File: config.mk
export PLATFORM = asap7
export DESIGN_NAME = nibble_seq_mul8
export DESIGN_NICKNAME = d
export VERILOG_FILES = /design/src/rtl/nibble_seq_mul8.sv
export SDC_FILE = /design/constraint.sdc
export NUM_CORES = 1
export LEC_CHECK = 0
export ABC_AREA = 1
export BUFFER_PORTS_ARGS = -buffer_cell BUFx2_ASAP7_75t_R
export CORE_MARGIN = 0.75
export CORE_UTILIZATION = 60
export CORNER = TC
export CTS_CLUSTER_DIAMETER = 50
export DETAILED_ROUTE_END_ITERATION = 10
export PLACE_DENSITY = 0.85
export SLEW_MARGIN = 20
export SYNTH_ARGS = -nofsm -noshare
export SYNTH_HDL_FRONTEND = slang
export SYNTH_SLANG_ARGS = --single-unit
File: constraint.sdc
# times in ps, capacitances in fF
create_clock -name clk -period 350 [get_ports clk]
set_input_delay 17.5 -clock clk [delete_from_list [all_inputs] [get_ports clk]]
set_output_delay 17.5 -clock clk [all_outputs]
set_load 1 [all_outputs]
File: src/rtl/nibble_seq_mul8.sv
// Sequential 8x8 unsigned multiplier built from an external combinational 4x4 core.
// Optional exact-product error reporting is enabled with `define NSM_EXACT_CHECK_EN.
module nibble_seq_mul8 #(
    parameter int SKIP_ZERO = 1,
    parameter int RES_W     = 16
) (
    input  logic             clk,
    input  logic             rst,
    input  logic             in_valid,
    output logic             in_ready,
    input  logic [7:0]       a,
    input  logic [7:0]       b,
    output logic             out_valid,
    input  logic             out_ready,
    output logic [RES_W-1:0] result,
    output logic             busy,
    output logic [3:0]       pp_a,
    output logic [3:0]       pp_b,
    input  logic [7:0]       pp_r
`ifdef NSM_EXACT_CHECK_EN
    ,
    output logic [RES_W-1:0] err_abs,
    output logic             err_nz
`endif
);

    // Handshakes: a transfer happens on any rising edge where valid and ready are
    // both high; valid never depends on ready, and result is held while out_valid waits.

    if (RES_W != 16) begin : g_bad_res_w
        $error("nibble_seq_mul8: RES_W must be 16");
    end

    typedef enum logic [1:0] {IDLE, MUL, DONE} state_t;

    state_t      state, state_nxt;
    logic [1:0]  idx;
    logic [7:0]  a_q, b_q;
    logic [15:0] acc, term, sum;
    logic        accept, skip;

    always_comb begin
        in_ready  = (state == IDLE);
        busy      = (state != IDLE);
        out_valid = (state == DONE);
        accept    = in_valid & in_ready;
        skip      = (SKIP_ZERO != 0) && ((a == 8'd0) || (b == 8'd0));
    end

    always_comb begin
        state_nxt = state;
        case (state)
            IDLE: if (accept) state_nxt = skip ? DONE : MUL;
            MUL:  if (idx == 2'd3) state_nxt = DONE;
            DONE: if (out_ready) state_nxt = IDLE;
            default: state_nxt = IDLE;
        endcase
    end

    // Nibble selection: low*low, low*high, high*low, high*high.
    always_comb begin
        pp_a = 4'h0;
        pp_b = 4'h0;
        if (state == MUL) begin
            pp_a = idx[1] ? a_q[7:4] : a_q[3:0];
            pp_b = idx[0] ? b_q[7:4] : b_q[3:0];
        end
    end

    always_comb begin
        case (idx)
            2'd0:    term = {8'h00, pp_r};
            2'd3:    term = {pp_r, 8'h00};
            default: term = {4'h0, pp_r, 4'h0};
        endcase
        sum = acc + term;
    end

    always_ff @(posedge clk) begin
        if (rst) begin
            state  <= IDLE;
            idx    <= 2'd0;
            a_q    <= 8'h00;
            b_q    <= 8'h00;
            acc    <= 16'h0000;
            result <= '0;
        end else begin
            state <= state_nxt;
            case (state)
                IDLE: if (accept) begin
                    a_q <= a;
                    b_q <= b;
                    acc <= 16'h0000;
                    idx <= 2'd0;
                    if (skip) result <= '0;
                end
                MUL: begin
                    acc <= sum;
                    idx <= idx + 2'd1;
                    if (idx == 2'd3) result <= sum;
                end
                default: ;
            endcase
        end
    end

`ifdef NSM_EXACT_CHECK_EN
    logic [15:0] exact_q, diff;

    always_ff @(posedge clk) begin
        if (rst) begin
            exact_q <= 16'h0000;
        end else if (accept) begin
            exact_q <= 16'(a) * 16'(b);
        end
    end

    always_comb begin
        diff    = (result >= exact_q) ? (result - exact_q) : (exact_q - result);
        err_abs = out_valid ? diff : '0;
        err_nz  = (err_abs != '0);
    end
`endif

endmodule
Word-level counts from Yosys, hierarchy flattened --
Cells that the tools add are included.
Word-level totals: bits of input ports 28, register bits 52, output and inout port bits 27, word-level logic and storage cells 45
Operators by class: mux-type cells 18, equality and inequality tests 7, bitwise operators 1, add/sub/neg operators 2, reductions and logical operators 11
Operator list (count):
- 16-bit case mux with 2 select lines | 3
- 16-bit 2-to-1 mux | 4
- 16-bit adder | 1
- 8-bit logical NOT | 2
- 4-bit 2-to-1 mux | 4
- 2-bit 2-to-1 mux | 5
- 2-bit by 1-bit inequality test with 1-bit output (second input constant) | 3
- 2-bit case mux with 3 select lines | 1
- 2-bit equality test (second input constant) | 2
- 2-bit logical NOT | 2
- 2-bit case mux with 2 select lines | 1
- 2-bit AND reduction | 2
- 4-bit AND reduction | 1
- 2-bit nonzero test | 2
- 3-bit AND reduction | 1
- 2-bit by 1-bit adder with 2-bit output (second input constant) | 1
- 2-bit by 1-bit equality test with 1-bit output (second input constant) | 1
- 2-bit inequality test (second input constant) | 1
- 1-bit bitwise AND | 1
- 1-bit logical OR | 1

Depth between registers and ports, before layout --
Gate-level depths: netlist of run 1.
word-level depth 5, gate-level depth with buffers 15, depth with buffers taken out 13

Least setup slack after synthesis of run 1 --
Ideal clock, no wire load.
path type register -> register, start register idx[0], end register acc[10], arrival time 311.4 ps, clock period less this slack 332.8 ps, stages on the path, launching flop included 12, path buffers 1, path slack 17.2 ps, setup time 21.5 ps, cells stage by stage DFFHQNx1 BUFx12f XNOR2x1 OAI21x1 NOR2x1 NOR2x1 NOR2x1 AOI21x1 OAI21x1 AOI21x1 OAI21x1 AOI21x1
Between the ends: word-level cells in the longest chain between the ends 4, elaborated cells between the ends (all ways) 5, classes of those cells add/sub (1); eq/ne (1); mux (2); reduce/logical (1)
Ends and longest elaborated chain:
- start: declaration | line 37 | logic [1:0] idx;
- start signal: assignment | line 99 | idx <= idx + 2'd1;
- 2-bit equality test or 2-bit logical NOT (tied branches) | line 71 | case (idx)
- 16-bit case mux with 2 select lines (*) | line 71
- 16-bit adder (*) | line 76 | sum = acc + term;
- 16-bit case mux with 2 select lines (*) | line 89 | case (state)
- end signal: assignment | line 98 | acc <= sum;
- end: declaration | line 39 | logic [15:0] acc, term, sum;
Mark *: on every way between the ends. The rest lies on a longest branch, timed or not. A chain may end at the register's enable or synchronous reset.

Worst setup path in the final report of run 1 --
start register idx[1], end register result[11]
Between the ends: word-level cells in the longest chain between the ends 5, elaborated cells between the ends (all ways) 8, classes of those cells add/sub (1); eq/ne (2); mux (3); reduce/logical (2)
Ends and longest elaborated chain:
- 2-bit equality test or 2-bit logical NOT (tied branches) | line 71, 100
- 16-bit case mux with 2 select lines | line 71
- 16-bit adder | line 76
- 16-bit 2-to-1 mux | line 100 | if (idx == 2'd3) result <= sum;
- 16-bit case mux with 2 select lines | line 89
- end signal: assignment | line 100
- end: declaration | line 15 | output logic [RES_W-1:0] result,
Parallel ways exist; a longest one is shown, timed or not. The select of a mux whose other input is x is not followed.

==> reports/results.txt, run 1 <==
The count of distinct cell types in the synthesized netlist came out at 31. The count of max-cap constraint violations came out at 0. The timing-limited maximum frequency was 2720 MHz. TritonCTS built the clock tree. The flow ran to the end, but the final reports show violations. Input and output buffers added on the ports amount to 54. For the finished layout, the period the worst path requires is 368 ps. Data on the critical path is required at its endpoint by 394 ps. The final RePlAce weighted congestion came out at 0.618.

For the final database, setup skew stands at 6.73 ps. For the pin with the worst max-slew slack, the measured transition is 105 ps. For the headroom to the max-slew limit, the log shows 67.3%. The nature of the critical path endpoint was a flip-flop. The final reports fail on setup timing. The number of synthesized register bits works out to 52. In the post-synthesis netlist, the biggest area contributors are DFFHQNx1_ASAP7_75t_R, AOI21x1_ASAP7_75t_R, NAND2x1_ASAP7_75t_R. The routed design has 1190 microns of wire. The clock transition at the registers of the reported paths was 48 ps.

In the final layout, the share of cells above drive strength 1 is 31.8%. The buffer levels on the longest clock path is 2. Setup violations remaining at the end of the flow were counted as 20. The buffer and inverter count on the worst path was 2.

Critical path launch point type: a flip-flop. The tools report the floorplan core area as 97.1 sq um. In the layout the commonest cells are INVx1_ASAP7_75t_R, NAND2x1_ASAP7_75t_R, AOI21x1_ASAP7_75t_R. The run gives 133 sq um as the area of the die.

For this design the total switching power over the nets is 0.000181 W. The run gives 966 microns as the post-detailed-placement half-perimeter wirelength. Global routing used 11.3% of the available tracks. Entering global routing, the biggest net connects 34 pins. The detailed-route DRC error count came out at 0. The clock sink total came out at 52. The logs give 0 for the number of hold violations in the final report and 0 for the remaining global-route overflow. The biggest area consumer among synthesized cells is DFFHQNx1_ASAP7_75t_R. The root buffer cell chosen for the clock tree is BUFx2_ASAP7_75t_R.

Counting stages on the worst path, the most repeated cell is AOI21x1_ASAP7_75t_R. Total number of yosys warnings: 1. The repair_antennas step left the layout with diodes totalling 0. Global-route wire length before repair: 1980 microns. The run gives 0 as the final count of pins violating max slew. The logs give 0.000294 W for the total internal power and 412 ps for the arrival time of the worst setup path.

Setup repair after global routing could not meet its margin everywhere. The number of iterations in the first detailed-routing pass was 4. Once the floorplan was initialized, standard cells occupied 62.1% of the core. For the number of global-route vias before repair, the log shows 4380.

In this run the worst path has a maximum fanout of 6. The number of nets handed over by synthesis was 560. The worst setup path is of the flip-flop to flip-flop kind.

The logs give -18 ps for the register-to-register setup slack and 44 for the count of routing violations after the opening detailed-route iteration. The final cell utilization of the core came out at 71.6%. The number of placement rows is 36. The synthesized netlist occupies a cell area of 60.3 sq um. In this design, the largest share of critical-path delay is due to compound AO/OA/AOI/OAI gates. The classification of the worst-slack hold path is primary input to flip-flop.

Hold timing on the final database bottoms out at a slack of 2.30 ps. Combinational logic is responsible for 41.7% of the overall power. Total clock buffers created by CTS: 5.

The smallest setup slack after layout is -18.2 ps. The logs give 64.1 nW for the standby leakage power and 3.21 mV for the largest voltage drop on the vdd net. The top-level I/O count is 55, and the final cycle utilization of the critical path is 105%. Synthesis handed over a netlist of 532 instances. The height of the die came out at 11.5 microns. The detail-routed via count per cell is 6.76. The slowest stage of the critical path is the DFFHQNx1_ASAP7_75t_R cell.

Dividing the detail-routed wire length by the instance count gives 1.73 microns. Sequential cells burn 42.7% of the power. The maximum single-stage delay on the critical path was 80 ps. The x dimension of the die is 11.5 microns. Summed over its instances, the top area cell type makes up 25.1% of the synthesized netlist area. Summing the sequential cell areas from Yosys gives 25.1% of the chip area. Compared with the post-synthesis result, the final layout area differs by 15.3%.

The commonest non-fill, non-tap cell in the layout was INVx1_ASAP7_75t_R. The H-tree was split into 2 levels. The power share of the clock group is 15.6%.

Net switching is 38.1% of the power. The power density normalized to cell area is 6840 nW/um^2, and the net total in the final layout is 648. For the number of vias in the routed layout, the log shows 4678. The later pin in the worst-skew pair is clocked with a latency of 59 ps. The mean instance size in the synthesized netlist is 0.113 sq um, and the overall power of the completed layout is 0.000476 W. The number of nets still failing antenna checks after routing came out at 0. The critical path goes through NOR2x2, BUFx3, NAND2x2, OAI21x1, XOR2x2, BUFx3, NOR2x2, AOI21x1, OAI21x1, AOI21x1, NAND2x1, AOI21x1.
per-layer routing:
layer	track usage (%)	wire length, microns
M5	2.70	35
M7	0	0
M6	0	0
M2	27.1	447
M3	22.2	564
M4	2.60	148
cells in the mapped netlist, drive strengths merged:
master	instances
OA21	20
XNOR2	2
XOR2	14
MAJ	1
AO31	1
NOR3	4
AND5	2
OR2	1
NAND3	10
AOI21	66
AND2	5
INV	109
OA211	17
AND4	4
OR3	2
AND3	5
NOR2	42
AO21	18
BUF	23
NAND2	84
OAI21	49
DFFHQN	52
AO32	1
sequential cells by signal, indices dropped and copies added (netlist names):
name,cells
acc,16
result,16
a_q,8
b_q,8
idx,2
state,2
power by group through the flow:
stage | registers (W) | logic [W] | clock network (W)
floorplan | 0.000210 | 0.000154 | 0
global placement | 0.000212 | 0.000190 | 0
detailed placement | 0.000212 | 0.000192 | 0
CTS | 0.000203 | 0.000196 | 0.0000742
global route | 0.000204 | 0.000207 | 0.0000784
finish | 0.000203 | 0.000198 | 0.0000743
cells by family (layout without fill, tap and decap cells):
group,Yosys count,in the layout,share of synthesized area [%]
buffers and inverters,132,220,11.7
AO/OA/AOI/OAI,172,172,32.1
adder cells (fa/ha/maj),1,1,0.218
XOR/XNOR,16,16,4.28
AND/OR/NAND/NOR,159,159,26.6
flip-flops,52,52,25.1
worst reg2reg max path, delay by kind of cell (launching register included):
kind	cells	stage delay [ps]
AOI/OAI and AO/OA	5	96
DFF	1	80
and+or+nand+nor	4	78
buffers and inverters	2	54
xor gates and xnor gates	1	48
per-stage QoR:
step	setup TNS (ps)	cell area, sq um	setup WS [ps]	std cells
2_1_floorplan	0	60.3	17.2	532
4_1_cts	-309	68.7	-20.3	684
3_3_place_gp	-262	67.5	-18.6	670
3_5_place_dp	-349	67.5	-22.6	670
6_report	-216	69.5	-18.2	692
5_1_grt	-450	69.5	-28.5	692
timing repair:
item,CTS,global route
gates resized for setup,6,2
setup buffers,5,7
setup endpoints to repair,24,24
endpoints found under the hold margin,6,1
pin swaps,4,14
hold buffers,2,1
final cells by class:
class / instances / area [sq um]
Multi-Input combinational cell: 348 / 38.2
Fill cell: 476 / 27.6
Sequential cell: 52 / 15.2
Timing Repair Buffer: 104 / 8.65
Inverter: 109 / 4.88
Tap cell: 72 / 2.10
Clock buffer: 5 / 0.365
Clock inverter: 2 / 0.146
worst paths after layout:
check,cells after the start,start,endpoint
setup / recovery,12,idx[1],result[11]
setup reg to reg,12,idx[1],result[11]
hold / removal,4,b[2],b_q[2]
hold reg to reg,2,result[0],result[0]
Note: power is estimated with default switching activity, not from simulation.
==> run 2: changes to the inputs <==
- ABC_AREA: 1 -> 0
- ABC_CLOCK_PERIOD_IN_PS: unset -> 350
- CORE_UTILIZATION: 60 -> 59
- PLACE_DENSITY: 0.85 -> 0.84
==> reports/results.txt, run 2 <==
The area share of the largest cell type after synthesis came out at 26.4% (+1.3 points). The overall power of the completed layout is 0.000485 W (+2.0%), and the largest fanout on the critical path is 6 (unchanged). The library cell used as clock root buffer is BUFx2_ASAP7_75t_R. For the relative contribution of sequential cells to total power, the log shows 41.2% (-1.5 points). The cell area after synthesis came out at 57.4 sq um (-4.9%). The flow ran to the end, but the final reports show violations.

The post-synthesis sequential area ratio came out at 26.4% (+1.3 points). By instance count, the cell type seen most on the critical path is OA211x2_ASAP7_75t_R. The worst path required time came out at 399 ps (+5 ps). The most instantiated library cell after synthesis was INVx1_ASAP7_75t_R. Final antenna diode count: 0 (unchanged). The tools report the number of placement rows as 36 (unchanged). The library cell used most frequently in the layout, excluding fill and tap cells, is BUFx2_ASAP7_75t_R.

For the number of global-route vias before repair, the log shows 4755 (+8.6%). The share of synthesized registers carrying an async set or reset works out to 0% (unchanged). The signal on the critical path passes through BUFx3, AND2x4, OA211x2, AO32x1, MAJx2, AOI21x1, OA211x2, XNOR2x1, AO32x2. The run gives 628 (-3.1%) as the net total in the final layout. The buffer and inverter count on the worst path was 1 (-1). The wire length per cell after detailed routing came out at 2.07 microns (+20%). Flip-flop and latch area: 15.2 sq um (unchanged).

The largest voltage drop on the vdd net was 2.89 mV (-9.9%); the count of max-cap constraint violations was 0 (unchanged). The number of hold violations in the final report is 0 (unchanged). Buffer levels on the longest clock path: 2 (unchanged). After synthesis, the most frequently instantiated cells are INVx1_ASAP7_75t_R, DFFHQNx1_ASAP7_75t_R, OA211x2_ASAP7_75t_R.

The final reports fail on setup timing. TritonCTS built the clock tree. The post-detailed-placement half-perimeter wirelength came out at 999 microns (+3.5%).

Family with the most delay on the worst path: compound AO/OA/AOI/OAI gates. The logs give 1390 microns (+16%) for the total detailed-routing wirelength and 19.5% (+3.9 points) for the power share of the clock group. The logs give 60.1% (-2.0 points) for the initial core utilization and 435 (-8.6%) for the number of filler cells placed in the layout.

The run gives 55 (unchanged) as the top-level I/O count. Floorplan core area: 95.5 sq um (-1.6%). The tools report the multi-input gate area in the final layout as 37.4 sq um (-2.2%). The post-detailed-placement cell area came out at 65.3 sq um (-3.2%). The final cycle utilization of the critical path came out at 106% (+0.68 points). The global-route wire length before repair came out at 2180 microns (+10%). The tools report the H-tree depth as 2 (unchanged). For the standby leakage power, the log shows 70.2 nW (+9.6%). The nature of the critical path endpoint was a flip-flop. Area overhead of the layout relative to synthesis: 22.2%. In the synthesized netlist the dominant register cell turns out to be DFFHQNx1_ASAP7_75t_R. Setup repair after global routing could not meet its margin everywhere.

The detail-routed via count per cell came out at 7.47 (+11%). The setup skew after layout is 7.02 ps (+0.292 ps), and the slew at the pin with the worst max-slew slack is 108 ps (+3.24 ps). Switching power share of the total: 34.2% (-3.9 points). The tools report the arrival time of the worst setup path as 419 ps (+7 ps). The power share of the combinational group is 39.3% (-2.4 points), and the final count of pins violating max slew is 0 (unchanged).

For the area of the die, the log shows 129 sq um (-2.8%). Switching power: 0.000166 W (-8.5%). The clock sink total is 52 (unchanged), and the count of routing violations after the opening detailed-route iteration is 136 (+210%).

The largest registers in the layout are acc (16), result (16). The run gives 5028 (+7.5%) as the number of vias in the routed layout. The height of the die is 11.4 microns (-1.4%), and the setup-violating endpoint count in the final report is 21 (+5.0%). The worst hold path belongs to the class primary input to flip-flop. The number of synthesized register bits works out to 52 (unchanged). The logs give -20.6 ps (-2.36 ps) for the smallest setup slack after layout and 13.3% (+2.1 points) for the global-route total usage across every layer. The detailed-route DRC error count was 0 (unchanged); the clock transition at the registers of the reported paths was 54 ps (+6 ps). The power density normalized to cell area is 6920 nW/um^2 (+1.2%), and the total nets after synthesis is 502 (-10%). After synthesis, the cell types taking the most area are DFFHQNx1_ASAP7_75t_R, OA211x2_ASAP7_75t_R, NAND2x1_ASAP7_75t_R. The logs give 6.96 ps (+4.67 ps) for the tightest hold margin and 4 (unchanged) for the number of iterations in the first detailed-routing pass. The biggest area consumer among synthesized cells was DFFHQNx1_ASAP7_75t_R. Pin count of the biggest net entering global routing: 41 (+21%). The timing-limited maximum frequency was 2700 MHz (-0.64%). STA classifies the critical path startpoint as a flip-flop. The share of cells above drive strength 1 works out to 52.9% (+21 points). The total of buffers placed on input and output ports was 54 (unchanged).

The minimum period implied by the final worst setup slack came out at 371 ps (+2.36 ps). The tools report the number of nets still failing antenna checks after routing as 0 (unchanged). The logs give 44 (+42%) for the count of distinct cell types in the synthesized netlist and 70.1 sq um (+0.80%) for the area of all placed cells without fillers.

The maximum single-stage delay on the critical path is 72 ps (-8 ps), and the clock latency on the worst-skew pair is 62 ps (+3 ps). The final RePlAce weighted congestion is 0.658 (+6.5%). The run gives 5 (unchanged) as the total clock buffers created by CTS. Mean instance size in the synthesized netlist: 0.121 sq um (+6.8%). The x dimension of the die is 11.4 microns (-1.4%), and the number of standard cells after synthesis is 474 (-11%). The tools report the headroom to the max-slew limit as 66.3% (-1.0 points). By startpoint and endpoint, the worst setup path is classified as flip-flop to flip-flop. Leaving out fill and tap cells, the most frequent cells in the layout are BUFx2_ASAP7_75t_R, BUFx3_ASAP7_75t_R, INVx1_ASAP7_75t_R, DFFHQNx1_ASAP7_75t_R, OA211x2_ASAP7_75t_R.

The remaining global-route overflow was 0 (unchanged); the total internal power was 0.000319 W (+8.4%). For this design, the slowest cell found on the critical path is DFFHQNx1_ASAP7_75t_R. The tools report the total number of yosys warnings as 1 (unchanged).
==> run 2: cell count changes in the layout (fill, tap and decap cells not counted), sizes merged, moves of 21 or more <==
cell | before | now
AND2 | 5 | 32
NAND2 | 84 | 37
OR3 | 2 | 24
OA211 | 17 | 50
AOI21 | 66 | 8
INV | 111 | 54
OAI21 | 49 | 10
XNOR2 | 2 | 23
NOR2 | 42 | 20
BUF | 109 | 156
==> run 2: kinds of logic (layout without fill, tap and decap cells) <==
family / count (synthesis) / count (layout) / synth area share, %
compound gates: 162 / 162 / 33.5
xor+xnor: 26 / 26 / 7.45
fa+ha+maj: 5 / 5 / 1.14
buf+inv: 84 / 211 / 8.67
flops: 52 / 52 / 26.4
simple gates: 145 / 145 / 22.8
==> run 2: routing by layer <==
metal  global-route usage, %  wire length (microns)  up-vias
M7                         0                      0        -
M6                         0                      0        0
M3                      31.0                    757      381
M1                         -                      -     1929
M4                      2.36                    139       44
M5                      2.55                     41        0
M2                      27.9                    452     2674
==> run 2: worst paths after layout <==
check,startpoint,end,slack (ps),depth (start not counted)
worst max-delay path,idx[1],acc[10],-21,9
worst min-delay path,in_valid,state[0],7,3
worst max register to register,idx[1],acc[10],-21,9
worst min register to register,result[14],result[14],66,2
==> run 2: repair_timing <==
item / CTS / global route
pin swaps: 13 / 14
setup buffers: 7 / 2
hold buffers: 36 / 0
gates cloned: 0 / 0
endpoints found under the setup margin: 17 / 23
gates resized for setup: 7 / 2
hold endpoints to repair: 19 / 0
==> run 2: metrics by stage <==
step	setup WS, ps	TNS, ps	std cells	utilization [%]
after floorplan	-5.00	-6.31	474	-
after global placement	-7.38	-45.3	620	68.4
after detailed placement	-10.9	-107	620	68.4
after CTS	-15.6	-152	671	73.1
after global routing	-29.2	-456	673	73.4
final	-20.6	-255	673	73.4
==> run 2: layout make-up <==
type	count	area share, %
Multi-Input combinational cell	338	53.4
Clock inverter	1	0.458
Clock buffer	7	0.915
Tap cell	72	3.00
Timing Repair Buffer	149	17.2
Sequential cell	52	21.6
Inverter	54	3.41
==> run 2: worst reg2reg max path, delay by kind of cell (launching register included) <==
kind | cells | stage delay, ps
xor gates and xnor gates | 1 | 24
adders and majority gates | 1 | 36
AOI/OAI and AO/OA | 5 | 168
buffers and inverters | 1 | 31
DFF | 1 | 72
and+or+nand+nor | 1 | 26
==> run 2: power groups by stage <==
stage | registers [W] | logic, W | clock network (W)
floorplan | 0.000206 | 0.000137 | 0
global placement | 0.000208 | 0.000171 | 0
detailed placement | 0.000208 | 0.000173 | 0
CTS | 0.000200 | 0.000185 | 0.0000940
global route | 0.000201 | 0.000197 | 0.0000990
finish | 0.000200 | 0.000191 | 0.0000945
